### config.mk
export PLATFORM = ihp-sg13g2
export DESIGN_NAME = dsp_inverse
export DESIGN_NICKNAME = d
export VERILOG_FILES = /design/src/rtl/dsp_inverse.sv
export SDC_FILE = /design/constraint.sdc
export NUM_CORES = 1
export LEC_CHECK = 0
export ABC_AREA = 1
export ABC_CLOCK_PERIOD_IN_PS = 5350
export BUFFER_PORTS_ARGS = -buffer_cell sg13g2_buf_4
export CAP_MARGIN = 30
export CORE_ASPECT_RATIO = 0.5
export CORE_UTILIZATION = 50
export CTS_BUF_LIST = sg13g2_buf_4 sg13g2_buf_8
export CTS_CLUSTER_DIAMETER = 200
export CTS_CLUSTER_SIZE = 4
export DETAILED_ROUTE_END_ITERATION = 10
export GPL_TIMING_DRIVEN = 1
export PLACE_DENSITY_LB_ADDON = 0.3
export SLEW_MARGIN = 20
export SYNTH_ARGS = -nofsm -noshare
export SYNTH_HDL_FRONTEND = slang
export SYNTH_SLANG_ARGS = --single-unit
### constraint.sdc
create_clock -name clk -period 5.35 [get_ports clk]
set_input_delay 0.8025 -clock clk [delete_from_list [all_inputs] [get_ports clk]]
set_output_delay 0.8025 -clock clk [all_outputs]
set_load 0.02 [all_outputs]
### src/rtl/dsp_inverse.sv
// Sequential restoring divider recovering the pre-adder value M = (P -/+ C) / A
// from a DSP slice result, with remainder and divide-by-zero flag.
module dsp_inverse #(
    parameter string OPERATION = "ADD"
) (
    input  logic        clk,
    input  logic        rst_n,
    input  logic        in_valid,
    output logic        in_ready,
    input  logic [47:0] P_in,
    input  logic [47:0] C_in,
    input  logic [17:0] A_in,
    output logic        out_valid,
    input  logic        out_ready,
    output logic [47:0] Q,
    output logic [17:0] R,
    output logic        dz
);
    localparam bit IS_SUB = (OPERATION == "SUBTRACT");

    generate
        if (OPERATION != "ADD" && OPERATION != "SUBTRACT") begin : g_cfg_err
            $error("dsp_inverse: OPERATION must be \"ADD\" or \"SUBTRACT\"");
        end
    endgenerate

    typedef enum logic [1:0] {IDLE, PREP, DIV, DONE} state_t;

    state_t      state, state_nx;
    logic [47:0] p_r, c_r, dividend;
    logic [17:0] a_r;
    logic [17:0] rem;
    logic [5:0]  cnt;

    logic [47:0] prep_div;
    logic [18:0] rem_sh;
    logic        rem_ge;
    logic [17:0] rem_nx;

    // Undo the slice's post-adder; carry/borrow out is dropped.
    assign prep_div = IS_SUB ? (p_r + c_r) : (p_r - c_r);

    // The shifted value needs 19 bits, but the kept remainder is < A and fits in 18.
    assign rem_sh = {rem, dividend[cnt]};
    assign rem_ge = (rem_sh >= {1'b0, a_r});
    assign rem_nx = rem_ge ? 18'(rem_sh - {1'b0, a_r}) : rem_sh[17:0];

    always_ff @(posedge clk or negedge rst_n) begin
        if (!rst_n) begin
            state    <= IDLE;
            p_r      <= '0;
            c_r      <= '0;
            a_r      <= '0;
            dividend <= '0;
            rem      <= '0;
            cnt      <= '0;
            Q        <= '0;
            R        <= '0;
            dz       <= 1'b0;
        end else begin
            state <= state_nx;
            case (state)
                IDLE: begin
                    if (in_valid) begin
                        p_r <= P_in;
                        c_r <= C_in;
                        a_r <= A_in;
                    end
                end
                PREP: begin
                    dividend <= prep_div;
                    if (a_r == '0) begin
                        Q  <= '1;
                        R  <= prep_div[17:0];
                        dz <= 1'b1;
                    end else begin
                        rem <= '0;
                        cnt <= 6'd47;
                        dz  <= 1'b0;
                    end
                end
                DIV: begin
                    rem    <= rem_nx;
                    Q[cnt] <= rem_ge;
                    cnt    <= cnt - 6'd1;
                    if (cnt == '0) R <= rem_nx;
                end
                default: ;
            endcase
        end
    end

    always_comb begin
        state_nx  = state;
        in_ready  = 1'b0;
        out_valid = 1'b0;
        case (state)
            IDLE: begin
                in_ready = 1'b1;
                if (in_valid) state_nx = PREP;
            end
            PREP: state_nx = (a_r == '0) ? DONE : DIV;
            DIV:  if (cnt == '0) state_nx = DONE;
            DONE: begin
                out_valid = 1'b1;
                if (out_ready) state_nx = IDLE;
            end
            default: state_nx = IDLE;
        endcase
    end
endmodule
==> results.tsv, run 1 <==
stage	metric	value	unit
run_status	outcome	complete, but fails checks	
run_status	failing checks	fanout limit	
clock_tree	post_cts resized	0	
hold_path	min-delay src	rem[17]$_DFFE_PN0P_	
synth	syn_area_per_cell	14.3	um^2
timing	max-fanout violation count	1	
timing	Relative slew margins	70.2	%
timing	RSZ-0062 raised after global routing	false	
run	MaxCap Viol Count	0	
global_routing	first-pass GRT wire length	83100	um
synth	Seq/Total Area, Yosys	48.8	%
drt	WL final	52900	um
power	leakage power total	1.39	uW
worst_setup_path	reg-to-reg critical path startpoint	cnt[2]$_DFFE_PN0P_	
clock_tree	Sink Count	255	
floorplan	die area	0.0692	mm^2
timing	Period minus WS final	3400	ps
place	GPL Wtd Cong	0.497	
worst_setup_path	Critical Path Start Type	register	
floorplan	Core Area	0.0495	mm^2
hold_path	Hold WC Path Type	register to register	
clock_tree	Longest Clk Path Bufs	3	
final_layout	layout cell share with drive strength beyond 1	15.7	%
synth	Mapped Nets	1906	
global_routing	Total GRT Usage	10.0	%
clock_tree	CTS tree	built	
worst_setup_path	top fanout value on the critical path	8	
global_routing	grt ovf	0	
worst_setup_path	flop-to-flop setup slack	1950	ps
timing	Worst-Margin Slew	746	ps
worst_setup_path	critical path required time	5550	ps
worst_setup_path	critical path endpoint category	register	
floorplan	# rows	41	
global_routing	largest net degree at the start of global routing	17	
timing	final hold viol count	0	
place	IO Port Bufs	186	
worst_setup_path	R2R Path End	R[7]$_DFFE_PN0P_	
timing	fin crit share	63.6	%
drt	wire per inst	25.0	um
clock_tree	hold-fix buffers at CTS	0	
clock_tree	Root Buffer	buf_8	
floorplan	Tapcell Cnt	0	
clock_tree	postcts setup bufs	0	
synth	synthesis-stage register bit count	255	
drt	Via Count	12189	
worst_setup_path	Setup CP Type	register to register	
timing	Setup Skew	17.1	ps
timing	Final Setup Violations	0	
final_layout	fin util	61.6	%
global_routing	number of global-route vias before repair	12876	
worst_setup_path	arrival time worst endpoint	3600	ps
hold_path	hold endpoint	rem[17]$_DFFE_PN0P_	
floorplan	die width	355	um
power	peak supply drop	0.00542	V
clock_tree	H-Tree Depth	4	
timing	fmax	294	MHz
synth	synth top area cells	dfrbpq_1 (49%), nor2_1 (11%), a21oi_1 (8.2%), nand2_1 (5.8%), inv_1 (5.3%)	
final_layout	Reg area	0.0125	mm^2
drt	Vias per Instance	5.75	
clock_tree	clock-pin transition on the worst setup and hold timing paths	30	ps
drt	DR DRC count	0	
floorplan	Die Height	195	um
floorplan	Ports	187	
final_layout	Fill cells	2580	
drt	ANT nets after route	0	
timing	setup_tns	0	ps
power	PD cells	299	mW/mm^2
floorplan	Initial Util	51.7	%
drt	DRT iter0 DRCs	541	
synth	cell area after synthesis	0.0256	mm^2
global_routing	initial antenna violation count	0	
clock_tree	Num CTS Buffers	81	
drt	1st-pass router iterations	4	
final_layout	n_diodes	0	
final_layout	Final #Nets	2237	
place	detailed placer's ending HPWL	42800	um
worst_setup_path	Reg2Reg Depth	27	
synth	Synth Instances	1788	
final_layout	Multi-input gate area	0.0111	mm^2
timing	Final Max Slew Viols	0	
hold_path	WHS Path Cells	2	
synth	Yosys cell types	32	
synth	Synth warnings	1	
synth	top cell type by total area after synthesis	dfrbpq_1	
final_layout	Area Growth Syn to Fin	19.2	%
clock_tree	worst skew pair latency	330	ps
synth	top cell type's share of synthesized area	48.8	%
[cells in the final DEF (no fill, tap or decap)]
master	netlist	layout
nand3b_1	2	2
xor2_1	15	15
a21o_1	4	4
o21ai_1	66	66
inv_8	2	2
nand2_1	203	203
nand4_1	12	12
nor4_1	3	3
nor3_1	12	12
a21oi_2	11	11
nor2_1	372	372
buf_4	5	186
xnor2_1	46	46
nor2b_1	17	17
buf_1	46	123
nand2_2	37	37
inv_1	249	250
nand3_1	47	47
buf_8	5	81
inv_4	2	2
a21oi_1	231	231
inv_2	1	1
nor2_2	3	3
nand2b_1	28	28
a22oi_1	38	38
nor3_2	10	10
dfrbpq_1	255	255
and2_1	15	15
a221oi_1	6	6
mux2_1	40	40
[how the worst max path moves through the flow]
stage                     slack [ps]             endpoint  depth (start not counted)                from
final                           1950     R[7]$_DFFE_PN0P_                         27  cnt[2]$_DFFE_PN0P_
after global routing            1680    R[12]$_DFFE_PN0P_                         28  cnt[2]$_DFFE_PN0P_
after floorplan                 3000     R[7]$_DFFE_PN0P_                         27  cnt[0]$_DFFE_PN0P_
after CTS                       2040     R[7]$_DFFE_PN0P_                         27  cnt[2]$_DFFE_PN0P_
after detailed placement        2040    R[11]$_DFFE_PN0P_                         27  cnt[2]$_DFFE_PN0P_
after global placement          2170  rem[12]$_DFFE_PN0P_                         29  cnt[0]$_DFFE_PN0P_
[report_power, final]
part / total (uW) / internal, uW / switching (uW)
clock: 1710 / 1110 / 598
sequential: 3980 / 3650 / 328
combinational: 3430 / 1310 / 2110
total: 9110 / 6070 / 3040
[per-layer routing]
metal,up-vias,track usage [%],wire (um)
Metal4,6,0.153,995
Metal1,6586,-,-
Metal3,174,17.4,24900
Metal5,-,0,85
Metal2,5423,22.9,26900
[worst max-delay path, cell delays in order (launching register included)]
cell and delay [ps]:
dfrbpq_1 290, inv_4 80, nor3_2 280, a22oi_1 140
and2_1 120, a21oi_2 70, a21oi_2 40, nand3_1 110
nand2_2 70, nand3_1 50, nand3_1 100, nand3_1 110
nand3_1 140, nand2_1 60, nand3_1 80, nand2_2 50
nand3_1 100, nand2_2 50, nand3_1 110, a21oi_2 110
nand3_1 120, nand2_2 100, buf_1 190, buf_1 200
buf_1 240, a21oi_1 140, nand2_2 60, a22oi_1 50
[registers in the layout (all words and copies together) (netlist names)]
register  cells
cnt           6
p_r          48
R            18
dz            1
Q            48
state         2
rem          18
a_r          18
c_r          48
dividend     48
[logic make-up (layout without fill, tap and decap cells)]
family / count (synthesis) / count (layout) / synth area share [%]
simple gates: 761 / 761 / 23.6
compound gates: 356 / 356 / 13.3
mux: 40 / 40 / 2.84
buf+inv: 315 / 645 / 7.92
flops: 255 / 255 / 48.8
xor+xnor: 61 / 61 / 3.46
[metrics by stage]
| step | std cells | worst slack (ps) | total power [uW] | hold WS (ps) | instance area, um^2 |
|---|---|---|---|---|---|
| 2_1_floorplan | 1788 | 3000 | 6350 | 271 | 25600 |
| 3_3_place_gp | 2036 | 2170 | 7340 | 281 | 28600 |
| 3_5_place_dp | 2036 | 2040 | 7390 | 284 | 28600 |
| 4_1_cts | 2118 | 2040 | 9100 | 293 | 30500 |
| 5_1_grt | 2118 | 1680 | 9670 | 308 | 30500 |
| 6_report | 2118 | 1950 | 9110 | 294 | 30500 |
[area by class of cell]
cell class	instances	area share (%)
clock buffers	81	6.27
inverters	254	4.66
clock inverters	1	0.0179
flip-flops and latches	255	41.0
repair buffers	309	11.8
multi-input cells	1218	36.3
[cells in the mapped netlist (all sizes together)]
library cell / instances
nand2b: 28
a22oi: 38
xnor2: 46
a21o: 4
o21ai: 66
nand2: 240
nor4: 3
nor2b: 17
nor3: 22
and2: 15
nand3b: 2
nor2: 375
dfrbpq: 255
nand3: 47
mux2: 40
a221oi: 6
buf: 61
inv: 254
a21oi: 242
nand4: 12
xor2: 15
No activity file was read; power rests on OpenSTA's default activity.
==> run 2: changes to the inputs <==
ABC_CLOCK_PERIOD_IN_PS = 3250   (was 5350)
clock period = 3.25 ns   (was 5.35 ns; I/O delays follow)
==> run 2 against run 1 <==
The flow still finishes with violations (fanout limit). Hold slack improved by 1.6 ps. Sequential share of layout area fell by 0.18 points. Final area rose by 0.45%. Clock power rose by 64%. Via count rose by 1.1%.
==> results.tsv, run 2 (synthesis gave the netlist of run 1 again) <==
stage	metric	value	unit	change
timing	Setup Skew	12.8	ps	-4.30 ps
worst_setup_path	R2R Path End	Q[11]$_DFFE_PN0P_		
timing	final hold viol count	0		unchanged
global_routing	first-pass GRT wire length	83500	um	+0.55%
final_layout	fin util	61.9	%	+0.28 points
worst_setup_path	flop-to-flop setup slack	350	ps	-1600 ps
drt	Routed Metal2 length	27400	um	+1.8%
drt	ANT nets after route	0		unchanged
timing	Final Max Slew Viols	0		unchanged
worst_setup_path	Critical Path Start Type	register		
drt	Via Count	12322		+1.1%
clock_tree	Num CTS Buffers	81		unchanged
drt	DR DRC count	0		unchanged
global_routing	Total GRT Usage	10.1	%	+0.062 points
worst_setup_path	CP peak stage delay	280	ps	about the same
power	Internal	10000	uW	+65%
timing	fin crit share	89.2	%	+26 points
timing	Period minus WS final	2900	ps	-501 ps
drt	DRT iter0 DRCs	614		+13%
run	MaxCap Viol Count	0		unchanged
drt	DR WL Metal3	24600	um	-1.0%
worst_setup_path	critical path endpoint category	register		
worst_setup_path	reg-to-reg critical path startpoint	cnt[0]$_DFFE_PN0P_		
final_layout	most common cell after layout, fill and taps aside	nor2_1		
timing	Worst-Margin Slew	497	ps	-250 ps
floorplan	die width	355	um	unchanged
timing	Final Setup Violations	0		unchanged
hold_path	WHS Path Cells	2		unchanged
worst_setup_path	Setup CP Type	register to register		
place	IO Port Bufs	186		unchanged
power	combinational power share	37.9	%	+0.3 points
clock_tree	CTS tree	built		
clock_tree	H-Tree Depth	4		unchanged
global_routing	largest net degree at the start of global routing	17		unchanged
clock_tree	clock-pin transition on the worst setup and hold timing paths	20	ps	about the same
floorplan	Core Area	0.0495	mm^2	unchanged
floorplan	Initial Util	51.7	%	unchanged
place	detailed placer's ending HPWL	42900	um	+0.26%
clock_tree	Sink Count	255		unchanged
power	clock share of power	18.7	%	about the same
run_status	failing checks	fanout limit		
drt	Metal4 routed WL	1440	um	+45%
worst_setup_path	largest delay contributor family on the critical path	simple AND/OR/NAND/NOR gates		
worst_setup_path	Setup crit end	Q[11]$_DFFE_PN0P_		
final_layout	Fill cells	2558		-0.85%
hold_path	Hold WC Path Type	register to register		
worst_setup_path	Worst path depth	25		-7.4%
power	Switching Share	33.4	%	+0.037 points
drt	1st-pass router iterations	5		+1
floorplan	die area	0.0692	mm^2	unchanged
final_layout	Final #Nets	2252		+0.67%
timing	fmax	345	MHz	+17%
timing	max-fanout violation count	1		unchanged
power	PD cells	492	mW/mm^2	+65%
timing	Relative slew margins	80.2	%	+10 points
clock_tree	worst skew pair latency	330	ps	about the same
run_status	outcome	complete, but fails checks		
global_routing	grt ovf	0		unchanged
worst_setup_path	most frequent CP cell	nand3_1		
worst_setup_path	crit path max-delay cell type	dfrbpq_1		
worst_setup_path	arrival time worst endpoint	3100	ps	-500 ps
timing	RSZ-0062 raised after global routing	false		
drt	Vias per Instance	5.78		+0.38%
floorplan	Ports	187		unchanged
final_layout	most frequent cells in the layout	nor2_1 (371), dfrbpq_1 (255), inv_1 (250)		
final_layout	Area Growth Syn to Fin	19.7	%	
final_layout	n_diodes	0		unchanged
clock_tree	Longest Clk Path Bufs	3		unchanged
power	peak supply drop	0.0108	V	+100%
worst_setup_path	Reg2Reg Depth	25		-7.4%
floorplan	# rows	41		unchanged
floorplan	Tapcell Cnt	0		unchanged
worst_setup_path	top fanout value on the critical path	8		unchanged
timing	setup_tns	0	ps	unchanged
drt	wire per inst	25.1	um	+0.60%
clock_tree	hold-fix buffers at CTS	0		unchanged
place	GPL Wtd Cong	0.507		+2.1%
worst_setup_path	critical path required time	3450	ps	-2100 ps
final_layout	layout cell share with drive strength beyond 1	15.9	%	+0.22 points
worst_setup_path	worst setup path start	cnt[0]$_DFFE_PN0P_		
floorplan	Die Height	195	um	unchanged
power	leakage power total	1.39	uW	-0.31%
drt	WL final	53600	um	+1.3%
worst_setup_path	crit path buf inv count	3		-1
power	sequential share of power	43.4	%	-0.2 points
global_routing	initial antenna violation count	0		unchanged
clock_tree	Root Buffer	buf_8		
global_routing	number of global-route vias before repair	12761		-0.89%
power	switching power	5030	uW	+65%
run 2: worst min-delay path, stage by stage, from the launching register on:
cell and delay, ps:
dfrbpq_1 170, nand2_1 40, o21ai_1 40
run 2: what timing repair did:
action                     4_1_cts  5_1_grt
setup buffers                    0        6
setup endpoints to repair        0       32
gates resized for setup          0        2
run 2: stage by stage:
step	instances	hold WS, ps	setup slack [ps]	area [um^2]	total power, uW
after global placement	2045	283	381	28600	12100
after global routing	2133	296	10.3	30600	16000
after detailed placement	2045	287	293	28600	12200
final	2133	295	350	30600	15100
after CTS	2127	295	285	30500	15000
after floorplan	1788	271	900	25600	10500
run 2: worst min-delay path by stage:
stage	from	endpoint	slack [ps]
detailed placement	rem[9]$_DFFE_PN0P_	rem[9]$_DFFE_PN0P_	290
finish	Q[12]$_DFFE_PN0P_	Q[12]$_DFFE_PN0P_	300
CTS	dividend[47]$_DFFE_PN0P_	dividend[47]$_DFFE_PN0P_	290
global route	C_in[30]	c_r[30]$_DFFE_PN0P_	300
global placement	rem[9]$_DFFE_PN0P_	rem[9]$_DFFE_PN0P_	280
floorplan	rem[14]$_DFFE_PN0P_	rem[14]$_DFFE_PN0P_	270
run 2: power by group through the flow:
stage | clock network [uW] | registers, uW | logic (uW)
after CTS | 2820 | 6540 | 5660
after global placement | 0 | 6560 | 5520
after floorplan | 0 | 6480 | 3980
after global routing | 2970 | 6640 | 6400
final | 2810 | 6540 | 5710
after detailed placement | 0 | 6560 | 5620
run 2: final cells by class:
class / instances / area [um^2] / share of cell area (%)
Clock inverter: 1 / 5.44 / 0.0178
Multi-Input combinational cell: 1218 / 11100 / 36.1
Sequential cell: 255 / 12500 / 40.8
Clock buffer: 81 / 1910 / 6.24
Inverter: 254 / 1420 / 4.64
Timing Repair Buffer: 324 / 3730 / 12.2
run 2: routing by layer:
metal   share of wire [%]  vias up  GRT usage (%)
Metal5               0.20        -         0.0492
Metal4                2.7        8          0.159
Metal3                 46      261           17.1
Metal2                 51     5447           23.6
Metal1                  -     6606              -
==> run 3: changes to the inputs <==
ABC_AREA = not set   (was 1)
==> run 3 against run 2 <==
The run still ends with fanout limit unresolved. Global-route usage decreased by 0.31 points. Setup slack lost 77 ps. Maximum frequency decreased by 2.6%. First-iteration DRC count is 25% higher.
==> results.tsv, run 3 <==
stage	metric	value	unit	change
run_status	outcome	complete, but fails checks		
run_status	failing checks	fanout limit		
drt	WL final	54600	um	+1.8%
synth	Yosys cell types	38		+19%
timing	Period minus WS final	2980	ps	+77.1 ps
floorplan	# rows	43		+4.9%
global_routing	initial antenna violation count	0		unchanged
global_routing	number of global-route vias before repair	12326		-3.4%
hold_path	Hold WC Path Type	register to register		
worst_setup_path	critical path endpoint category	register		
drt	DR WL Metal3	24300	um	-1.4%
floorplan	Ports	187		unchanged
clock_tree	worst skew pair latency	340	ps	about the same
synth	Seq/Total Area, Yosys	46.3	%	-2.6 points
worst_setup_path	top fanout value on the critical path	8		unchanged
worst_setup_path	most frequent CP cell	a221oi_1		
synth	synth cell count leaders	dfrbpq_1 (255), o21ai_1 (173), nand2_1 (149)		
place	GPL Wtd Cong	0.490		-3.4%
clock_tree	Num CTS Buffers	81		unchanged
timing	Setup Skew	11.7	ps	-1.10 ps
worst_setup_path	crit path buf inv count	3		unchanged
final_layout	Final #Nets	1964		-13%
synth	top cell type by total area after synthesis	dfrbpq_1		
clock_tree	Root Buffer	buf_8		
drt	Vias per Instance	6.50		+12%
synth	Synth warnings	1		unchanged
drt	Via Count	11989		-2.7%
final_layout	final instance area	0.0309	mm^2	+0.90%
worst_setup_path	crit-path cells	buf_1 > mux4_1 > o21ai_1 > a221oi_1 > a221oi_1 > a21o_1 > a21oi_2 > o21ai_1 > a21oi_2 > a221oi_1 > or4_1 > buf_2 > buf_1 > nand4_1 > nand3_1		
synth	syn_area_per_cell	16.5	um^2	+15%
worst_setup_path	Setup CP Type	register to register		
final_layout	most common cell after layout, fill and taps aside	dfrbpq_1		
worst_setup_path	Reg2Reg Depth	15		-40%
floorplan	die area	0.0725	mm^2	+4.8%
drt	DRT iter0 DRCs	765		+25%
synth	Synth Flop Type	dfrbpq_1		
worst_setup_path	Critical Path Start Type	register		
synth	cell area after synthesis	0.0270	mm^2	+5.6%
synth	top cell type's share of synthesized area	46.3	%	-2.6 points
timing	Relative slew margins	81.2	%	+1.0 points
hold_path	WHS Path Cells	2		unchanged
clock_tree	Longest Clk Path Bufs	3		unchanged
clock_tree	Sink Count	255		unchanged
place	detailed placer's ending HPWL	43200	um	+0.65%
synth	most frequent cell after synthesis	dfrbpq_1		
synth	synth top area cells	dfrbpq_1 (46%), mux2_1 (8.5%), o21ai_1 (5.8%), nand2_1 (4.0%), xnor2_1 (4.0%)		
final_layout	n_diodes	0		unchanged
worst_setup_path	arrival time worst endpoint	3180	ps	+80 ps
floorplan	Initial Util	50.6	%	-1.1 points
clock_tree	clock-pin transition on the worst setup and hold timing paths	20	ps	about the same
floorplan	Tapcell Cnt	0		unchanged
timing	fmax	336	MHz	-2.6%
final_layout	Area Growth Syn to Fin	14.4	%	
timing	setup_tns	0	ps	unchanged
final_layout	layout cell share with drive strength beyond 1	15.8	%	-0.11 points
run	MaxCap Viol Count	0		unchanged
synth	Mapped Nets	1755		-7.9%
clock_tree	H-Tree Depth	4		unchanged
global_routing	largest net degree at the start of global routing	17		unchanged
drt	ANT nets after route	0		unchanged
floorplan	Core Area	0.0534	mm^2	+7.9%
worst_setup_path	crit path max-delay cell type	mux4_1		
worst_setup_path	Worst path depth	15		-40%
floorplan	die width	364	um	+2.5%
drt	DR DRC count	0		unchanged
worst_setup_path	largest delay contributor family on the critical path	compound AO/OA/AOI/OAI gates		
drt	Routed Metal2 length	28800	um	+5.1%
timing	RSZ-0062 raised after global routing	false		
synth	synthesis-stage register bit count	255		unchanged
worst_setup_path	CP peak stage delay	280	ps	about the same
global_routing	first-pass GRT wire length	84300	um	+0.97%
place	IO Port Bufs	186		unchanged
global_routing	Total GRT Usage	9.75	%	-0.31 points
synth	Synth Instances	1637		-8.4%
place	placed cell area	0.0290	mm^2	+1.2%
timing	Worst-Margin Slew	471	ps	-25.6 ps
timing	Final Max Slew Viols	0		unchanged
clock_tree	CTS tree	built		
drt	1st-pass router iterations	4		-1
timing	fin crit share	91.6	%	+2.4 points
drt	Metal4 routed WL	1480	um	+2.5%
clock_tree	postcts setup bufs	0		unchanged
drt	wire per inst	29.6	um	+18%
global_routing	grt ovf	0		unchanged
final_layout	most frequent cells in the layout	dfrbpq_1 (255), buf_4 (189), o21ai_1 (173)		
clock_tree	post_cts resized	0		unchanged
clock_tree	hold-fix buffers at CTS	0		unchanged
floorplan	Die Height	199	um	+2.3%
worst_setup_path	critical path required time	3450	ps	about the same
timing	Final Setup Violations	0		unchanged
timing	final hold viol count	0		unchanged
timing	max-fanout violation count	1		unchanged
[run 3: changes by cell type after synthesis, moves of 25 or more]
cell	previous run	this run
nor2_1	372	87
xor2_1	15	42
inv_1	249	67
a21oi_1	231	80
nor2b_1	17	46
buf_1	46	143
xnor2_1	46	74
o21ai_1	66	173
nand2_1	203	149
a221oi_1	6	33
mux2_1	40	127
nand2b_1	28	53
nand2_2	37	0
[run 3: worst paths after layout]
| check | startpoint | to | slack, ps |
|---|---|---|---|
| min in group asynchronous | rst_n | Q[9]$_DFFE_PN0P_ | 360 |
| max in group asynchronous | rst_n | R[5]$_DFFE_PN0P_ | 1910 |
| min | dividend[29]$_DFFE_PN0P_ | dividend[29]$_DFFE_PN0P_ | 280 |
| max reg2reg | cnt[2]$_DFFE_PN0P_ | Q[43]$_DFFE_PN0P_ | 270 |
| max | cnt[2]$_DFFE_PN0P_ | Q[43]$_DFFE_PN0P_ | 270 |
| min reg2reg | dividend[29]$_DFFE_PN0P_ | dividend[29]$_DFFE_PN0P_ | 280 |
[run 3: final cells by class]
| class | count | area [um^2] |
|---|---|---|
| sequential | 255 | 12500 |
| multi-input combinational | 1122 | 12400 |
| clock buffer | 81 | 1910 |
| clock inverter | 1 | 5.44 |
| fill | 2703 | 22500 |
| timing repair buffer | 318 | 3690 |
| inverter | 68 | 376 |
[run 3: routing by layer]
layer	up-vias	GRT usage, %	share of wire [%]
Metal2	5534	23.9	53
Metal4	0	0.143	2.7
Metal1	6166	-	-
Metal5	-	0	0
Metal3	289	15.8	44
[run 3: stage by stage]
step / util (%) / cells / hold WS [ps] / worst slack, ps
6_report: 57.9 / 1845 / 283 / 272
5_1_grt: 57.9 / 1845 / 274 / 50.5
4_1_cts: 57.9 / 1845 / 282 / 226
3_5_place_dp: 54.3 / 1763 / 277 / 251
3_3_place_gp: 54.3 / 1763 / 279 / 365
2_1_floorplan: - / 1637 / 260 / 849
[run 3: worst register-to-register path, stage by stage, from the launching register on]
cell and delay [ps]:
dfrbpq_1 270, buf_1 250, mux4_1 290, o21ai_1 50, a221oi_1 150, a221oi_1 170, a21o_1 200, a21oi_2 130
o21ai_1 210, a21oi_2 120, a221oi_1 220, or4_1 230, buf_2 180, buf_1 180, nand4_1 150, nand3_1 70
[run 3: cells by family (layout without fill, tap and decap cells)]
kind of cell	after synthesis	after routing	synth area share (%)
xor gates and xnor gates	116	116	6.23
DFF	255	255	46.3
and+or+nand+nor	539	539	17.6
buffers and inverters	260	468	7.76
muxes	137	137	9.94
AOI/OAI and AO/OA	330	330	12.2
Power of run 3 is not shown: default switching activity piles up to over one toggle a cycle in this logic, so the estimate is an artifact.
